### config.mk
export PLATFORM = ihp-sg13g2
export DESIGN_NAME = stage_to_out
export DESIGN_NICKNAME = d
export VERILOG_FILES = /design/src/rtl/stage_to_out.sv
export SDC_FILE = /design/constraint.sdc
export NUM_CORES = 1
export LEC_CHECK = 0
export ABC_CLOCK_PERIOD_IN_PS = 1000
export BUFFER_PORTS_ARGS = -buffer_cell sg13g2_buf_2
export CELL_PAD_IN_SITES_DETAIL_PLACEMENT = 0
export CELL_PAD_IN_SITES_GLOBAL_PLACEMENT = 1
export CORE_MARGIN = 20
export CORE_UTILIZATION = 20
export CTS_CLUSTER_SIZE = 6
export DETAILED_ROUTE_END_ITERATION = 8
export GPL_TIMING_DRIVEN = 0
export PLACE_DENSITY_LB_ADDON = 0.15
export SYNTH_ARGS = -nofsm -noshare
export SYNTH_HDL_FRONTEND = slang
export SYNTH_SLANG_ARGS = --single-unit
export TNS_END_PERCENT = 5
### constraint.sdc
create_clock -name clk -period 1 [get_ports clk]
set_clock_uncertainty 0.15 [all_clocks]
set_input_delay 0.15 -clock clk [delete_from_list [all_inputs] [get_ports clk]]
set_output_delay 0.15 -clock clk [all_outputs]
set_load 0.05 [all_outputs]
### src/rtl/stage_to_out.sv
// stage_to_out: drains a completed FFT stage memory one sample per clock, pairing each with its mstore metadata.
// Define STAGE_TO_OUT_BITREV_EN to read the stage memory in bit-reversed address order.
module stage_to_out #(
    parameter int N      = 8,
    parameter int LOG_N  = 3,
    parameter int WIDTH  = 32,
    parameter int MWIDTH = 1
) (
    input  logic              clk,
    input  logic              rst_n,
    input  logic              start,
    output logic [LOG_N-1:0]  out_addr,
    output logic              out_rd,
    input  logic [WIDTH-1:0]  in_data,
    input  logic              in_mfull,
    input  logic [MWIDTH-1:0] in_m,
    output logic              m_delete,
    output logic              out_nd,
    output logic [WIDTH-1:0]  out_data,
    output logic [MWIDTH-1:0] out_m,
    output logic              finished,
    output logic              error
);
    typedef enum logic {IDLE, DRAIN} state_t;
    localparam logic [LOG_N-1:0] LAST_ADDR = LOG_N'(N - 1);
    state_t              state_q;
    logic [LOG_N-1:0]    addr_q;
    logic                rd_q;
    logic                last_q;
    logic                error_q;
    logic [MWIDTH-1:0]   m_q;
    logic                issue;
    // A start seen while draining steals the cycle, so no read is issued then.
    assign issue = (state_q == DRAIN) && in_mfull && !start;
`ifdef STAGE_TO_OUT_BITREV_EN
    for (genvar i = 0; i < LOG_N; i++) begin : g_rev
        assign out_addr[i] = addr_q[LOG_N-1-i];
    end
`else
    assign out_addr = addr_q;
`endif
    assign out_rd   = issue;
    assign m_delete = issue;
    assign out_nd   = rd_q;
    assign out_data = in_data;
    assign out_m    = m_q;
    assign finished = last_q;
    assign error    = error_q;
    always_ff @(posedge clk) begin
        if (!rst_n) begin
            state_q <= IDLE;
            addr_q  <= '0;
            rd_q    <= 1'b0;
            last_q  <= 1'b0;
            error_q <= 1'b0;
        end else begin
            rd_q   <= issue;
            last_q <= issue && (addr_q == LAST_ADDR);
            if (start && state_q == DRAIN)
                error_q <= 1'b1;
            if (state_q == IDLE && start) begin
                state_q <= DRAIN;
                addr_q  <= '0;
            end else if (issue) begin
                if (addr_q == LAST_ADDR)
                    state_q <= IDLE;
                else
                    addr_q <= addr_q + 1'b1;
            end
        end
    end
    always_ff @(posedge clk) begin
        if (issue)
            m_q <= in_m;
    end
endmodule

==> results.json, run 1 <==
{
  "setup_viol": 0,
  "clk_latency_ns": 0.15,
  "grt_setup_unrepaired": "true",
  "holdPathStages": 2,
  "numCtsBuffers": 3,
  "wl_mm": 3.095,
  "cp_slowest_stage_delay_ns": 0.19,
  "nNetsFinal": 166,
  "crit_chain": "nand3b_1 -> buf_4 -> inv_4 -> buf_8 -> buf_16",
  "ys_seq_elements": 8,
  "slew_headroom": 0.9270,
  "p_int_w": 0.0005979,
  "fill_cells": 264,
  "grt_pass1_wl_mm": 4.140,
  "grt.total_usage": 0.03695,
  "syn_area_sq_um": 880.0,
  "antenna_cells": 0,
  "worstSetupEndpointType": "output port",
  "cp_max_fo": 3,
  "worstSetupPathDepth": 5,
  "reg2reg_depth": 5,
  "max_freq_ghz": 1.003,
  "hold_viol_final": 0,
  "num_vias": 474,
  "drc": 0,
  "cts_tree": "built",
  "holdCritPathClass": "in -> reg",
  "slew_viol_final": 0,
  "path_clk_slew_ns": 0.05,
  "fin_crit_sh": 0.9972,
  "multi_input_area_sq_um": 194.1,
  "crit_family": "buffers and inverters",
  "ff_latch_area_sq_um": 393.7,
  "viasPerCell": 3.732,
  "outcome": "completed",
  "routedWlPerCell_um": 24.37,
  "die_width_um": 106.3,
  "p_comb_frac": 0.314,
  "swShare": 0.2987,
  "cts_root_buf": "buf_2",
  "arrival_ns": 0.70,
  "cp-start-kind": "flip-flop",
  "cts_sinks": 8,
  "drtAntennaViolNets": 0,
  "fin_setup_tns_ns": 0,
  "antenna_found_initial": 0,
  "drt-pass1-iter-count": 4,
  "initial_core_util": 0.2213,
  "p_sw_w": 0.0002547,
  "drv_fanout": 0,
  "cp_slowest_cell": "dfrbpq_2",
  "grt_max_degree": 6,
  "tap_cells": 0,
  "drtIter0Drc": 9,
  "fin_cells": 127,
  "worst_pin_slew_ns": 0.1831,
  "io_buffers": 45,
  "first_global_vias": 548,
  "hold_buffers": 0,
  "path_buf_inv": 4,
  "leakagePower_nw": 166.3,
  "dp.cells": 121,
  "dp_hpwl_mm": 2.760,
  "overflow": 0,
  "crit_type": "reg -> out",
  "min_period_ns": 0.9972,
  "p_seq_frac": 0.534,
  "drive_above_1_share": 0.4331,
  "syn_area_per_cell_sq_um": 12.75,
  "cp.required_ns": 0.70,
  "die_h_um": 106.3,
  "syn_inst": 69,
  "ios": 78,
  "cts_max_path_buffers": 2,
  "core_area_sq_um": 3977,
  "ys_seq_area_frac": 0.4454,
  "htreeDepth": 1,
  "vdd_drop_max_mv": 2.209,
  "synth_cell_types": 16,
  "gp_congestion": 0.5767,
  "ys_warn_count": 1,
  "clkPwrFrac": 0.152,
  "cap_violations": 0,
  "rows": 16,
  "power_density_nw_per_um2": 579.5,
  "die_area_sq_um": 11310,
  "area_growth_pct": 67.22
}
## cell usage after synthesis, drive strengths merged
| cell | instances | area [sq um] |
|---|---|---|
| or2 | 1 | 9.072 |
| buf | 34 | 254.0 |
| a221oi | 1 | 14.52 |
| nor2b | 1 | 9.072 |
| o21ai | 3 | 27.22 |
| nor2 | 3 | 21.77 |
| a21oi | 1 | 9.072 |
| and2 | 3 | 27.22 |
| mux2 | 1 | 19.96 |
| nor3 | 4 | 36.29 |
| tiehi | 1 | 7.258 |
| inv | 6 | 32.66 |
| nand2 | 1 | 7.258 |
| dfrbpq | 8 | 391.9 |
| nand3b | 1 | 12.70 |
## final cells by class
| class | count | share of cell area |
|---|---|---|
| Timing Repair Buffer | 48 | 0.3329 |
| Multi-Input combinational cell | 20 | 0.1319 |
| Tie cell | 8 | 0.03946 |
| Inverter | 6 | 0.02589 |
| Clock buffer | 3 | 0.01850 |
| Sequential cell | 8 | 0.2676 |
| Buffer | 34 | 0.1837 |
## routing by layer
metal   GRT usage  vias up  routed length, um
Metal1          -      295                  -
Metal2    0.09007      177               1571
Metal5          0        -                  0
Metal3    0.06122        2               1519
Metal4          0        0                  4
## worst paths after layout
path,from,endpoint,slack [ns]
worst min register to register,error,error,0.14
worst max-delay path,state_q,out_rd,0.003
worst max register to register,state_q,finished,0.02
worst min-delay path,rst_n,finished,0.02
## worst reg2reg max path, stage delays in order (launching register included)
cell and delay, ns:
dfrbpq_2 0.19, nand3b_1 0.08, buf_4 0.10, buf_8 0.08, nor3_1 0.15, and2_1 0.12
## per-stage QoR
| step | area, sq um | worst slack (ns) | total power [W] | utilization | hold slack [ns] |
|---|---|---|---|---|---|
| finish | 1471 | 0.002772 | 0.0008528 | 0.3700 | 0.02055 |
| global route | 1471 | -0.07409 | 0.0008881 | 0.3700 | 0.01113 |
| CTS | 1455 | -0.004903 | 0.0008586 | 0.3659 | 0.01347 |
| detailed placement | 1343 | 0.009542 | 0.0007177 | 0.3376 | 0.1328 |
| global placement | 1343 | 0.006973 | 0.0007171 | 0.3376 | 0.1276 |
| floorplan | 934.4 | 0.04305 | 0.0006437 | - | 0.08654 |
## cell families (layout without fill, tap and decap cells)
group / Yosys count / count (layout) / synth area share
buffers and inverters: 40 / 91 / 0.3258
and+or+nand+nor: 14 / 14 / 0.1402
AOI/OAI and AO/OA: 5 / 5 / 0.05773
other: 1 / 8 / 0.008247
muxes: 1 / 1 / 0.02268
DFF: 8 / 8 / 0.4454
## registers in the layout (all words and copies together), names as in the netlist
register,cells
state_q,1
out_addr,3
out_nd,1
finished,1
error,1
out_m,1
## power by group through the flow
stage	combinational, W	sequential, W	clock (W)
after CTS	0.000268	0.000456	0.000135
after global routing	0.000280	0.000456	0.000152
after detailed placement	0.000256	0.000462	0
after global placement	0.000256	0.000462	0
final	0.000267	0.000456	0.000130
after floorplan	0.000161	0.000483	0
## cells in the final DEF, fill, tap and decap left out
cell / n
buf_2: 47
buf_1: 33
tiehi: 8
dfrbpq_1: 7
inv_1: 5
nor3_1: 4
o21ai_1: 3
nor2_1: 3
and2_1: 3
buf_4: 2
buf_8: 2
nand3b_1: 1
inv_4: 1
nand2_1: 1
nor2b_1: 1
a21oi_1: 1
mux2_2: 1
or2_1: 1
a221oi_1: 1
buf_16: 1
dfrbpq_2: 1
## timing repair
action,CTS,global route
gates resized for setup,7,3
setup endpoints to repair,2,8
setup buffers,3,0
pin swaps,2,1
Power figures use the tool's default switching activity.
==> run 2: changes to the inputs <==
- ABC_AREA: not set -> 1
- CORE_UTILIZATION: 20 -> 21
==> results.json, run 2 <==
{
  "outcome": "completed",
  "numCtsBuffers": 3,
  "drive_above_1_share": 0.4632,
  "synthFlopType": "dfrbpq_1",
  "cp_slowest_stage_delay_ns": 0.20,
  "slew_viol_final": 0,
  "drtAntennaViolNets": 0,
  "first_global_vias": 589,
  "wl_mm": 3.000,
  "max_freq_ghz": 1.086,
  "grtUsagemetal3": 0.07024,
  "crit_chain": "nand2_2 -> nor2_2 -> buf_2 -> buf_8",
  "worstSetupEndpointType": "output port",
  "largest_reg_flops": 3,
  "crit_family": "flip-flops",
  "cap_violations": 0,
  "cts_sinks": 8,
  "netlist_top_cells_count": "buf_1, dfrbpq_1, nand2_1, nor2_1, inv_1",
  "min_period_ns": 0.9204,
  "path_buf_inv": 2,
  "placed_area_sq_um": 1419,
  "antenna_cells": 0,
  "drv_fanout": 0,
  "ys_seq_elements": 8,
  "worstSetupPathDepth": 4,
  "netlist.area_leader.share": 0.4091,
  "worst_pin_slew_ns": 0.1361,
  "fin_setup_tns_ns": 0,
  "drc": 0,
  "crit_type": "reg -> out",
  "ys_warn_count": 1,
  "cts_max_path_buffers": 2,
  "grt_pass1_wl_mm": 4.147,
  "cp-start-kind": "flip-flop",
  "clk_latency_ns": 0.15,
  "die_area_sq_um": 11560,
  "syn_area_per_cell_sq_um": 12.13,
  "syn_inst": 79,
  "drt-pass1-iter-count": 4,
  "viasPerCell": 3.757,
  "tap_cells": 0,
  "overflow": 0,
  "cp.required_ns": 0.70,
  "holdWs_ns": 0.01625,
  "grt.total_usage": 0.03620,
  "path_clk_slew_ns": 0.05,
  "leakagePower_nw": 181.2,
  "synth_cell_types": 17,
  "holdPathStages": 3,
  "layout_commonest_cell": "buf_2",
  "num_vias": 511,
  "arrival_ns": 0.62,
  "cp_slowest_cell": "dfrbpq_2",
  "htreeDepth": 1,
  "vdd_drop_max_mv": 4.727,
  "fill_cells": 308,
  "die_h_um": 107.5,
  "holdCritStartpoint": "in_m",
  "cts_tree": "built",
  "antenna_found_initial": 0,
  "cts_root_buf": "buf_2",
  "reg2reg_slack_ns": 0.08,
  "grt_max_degree": 9,
  "reg2reg_depth": 6,
  "power_density_nw_per_um2": 566.2,
  "use_metal2": 0.07456,
  "r2r-end": "out_addr[0]",
  "io_buffers": 45,
  "grt_setup_unrepaired": "false",
  "top_usage_layer": "Metal2",
  "synthTopCellsByArea": "dfrbpq_1, buf_1, nand2_1",
  "fin_crit_sh": 0.9204,
  "metal4_usage": 0,
  "final_cell_mix": "buf_2, buf_1, tiehi",
  "ios": 78,
  "yosys.area.top_type": "dfrbpq_1",
  "slew_headroom": 0.9457,
  "cp_max_fo": 3,
  "initial_core_util": 0.2218,
  "routedWlPerCell_um": 22.06,
  "dp_hpwl_mm": 2.743,
  "area_growth_pct": 54.92,
  "nNetsFinal": 175,
  "timing.rr.start": "state_q",
  "drtIter0Drc": 10,
  "yosysMostFrequentCell": "buf_1",
  "die_width_um": 107.5,
  "ys_seq_area_frac": 0.4091,
  "fin_area_sq_um": 1484,
  "setup_viol": 0,
  "hold_end": "out_m",
  "holdCritPathClass": "in -> reg",
  "core_area_sq_um": 4318,
  "gp_congestion": 0.5929,
  "syn_area_sq_um": 958.0,
  "rows": 17,
  "hold_viol_final": 0
}
==> run 2: cell count changes after synthesis, sizes merged, moves of 2 or more <==
cell	previous run	this run
nand3	0	2
nor2	3	9
nor3	4	2
nand2	1	10
and2	3	0
==> run 2: per-stage QoR <==
stage          cells  setup slack [ns]  utilization  total power, W
2_1_floorplan     86           0.01105            -       0.0006428
5_1_grt          136           0.01119       0.3437       0.0008862
6_report         136           0.07959       0.3437       0.0008404
3_5_place_dp     131           0.08515       0.3286       0.0007165
4_1_cts          136           0.01092       0.3399       0.0008522
3_3_place_gp     131            0.1040       0.3286       0.0007158
==> run 2: kinds of logic (layout without fill, tap and decap cells) <==
logic type	count (synthesis)	count (layout)	share of synthesized area
buffers and inverters	41	91	0.3087
AND/OR/NAND/NOR	25	25	0.2367
flip-flops	8	8	0.4091
AO/OA/AOI/OAI	4	4	0.03788
other	1	8	0.007576
==> run 2: worst register-to-register path, stage by stage, from the launching register on <==
cell	delay [ns]
dfrbpq_2	0.20
buf_1	0.10
nand3_1	0.11
buf_4	0.12
nand2_2	0.04
nand2b_2	0.04
nor2_2	0.05
==> run 2: final cells by class <==
cell class	count	area [sq um]	area share
repair buffers	47	437.3	0.2946
flip-flops and latches	8	393.7	0.2653
multi-input cells	29	270.3	0.1822
plain buffers	34	255.8	0.1724
tie cells	8	58.06	0.03912
inverters	7	41.73	0.02812
clock buffers	3	27.22	0.01834
==> run 2: power breakdown <==
part	internal [W]	total [W]	switching, W
Combinational	0.0000789	0.000259	0.000180
Sequential	0.000450	0.000454	0.00000457
Clock	0.0000593	0.000127	0.0000675
==> run 2: routing by layer <==
| layer | part of all wire | routed length [um] | vias up |
|---|---|---|---|
| Metal1 | - | - | 317 |
| Metal2 | 0.46 | 1375 | 194 |
| Metal3 | 0.54 | 1625 | 0 |
| Metal4 | 0 | 0 | 0 |
| Metal5 | 0 | 0 | - |
==> run 2: how the worst max path moves through the flow <==
stage                  from     endpoint
floorplan           state_q       out_rd
global placement    state_q       out_rd
detailed placement  state_q       out_rd
CTS                 state_q       out_rd
global route        state_q  out_addr[0]
finish              state_q       out_rd
==> run 2: timing repair <==
action                                  CTS  global route
pin swaps                                 1             1
endpoints found under the setup margin    2             2
hold buffers                              0             0
setup buffers                             2             0
resized for setup                         2             3
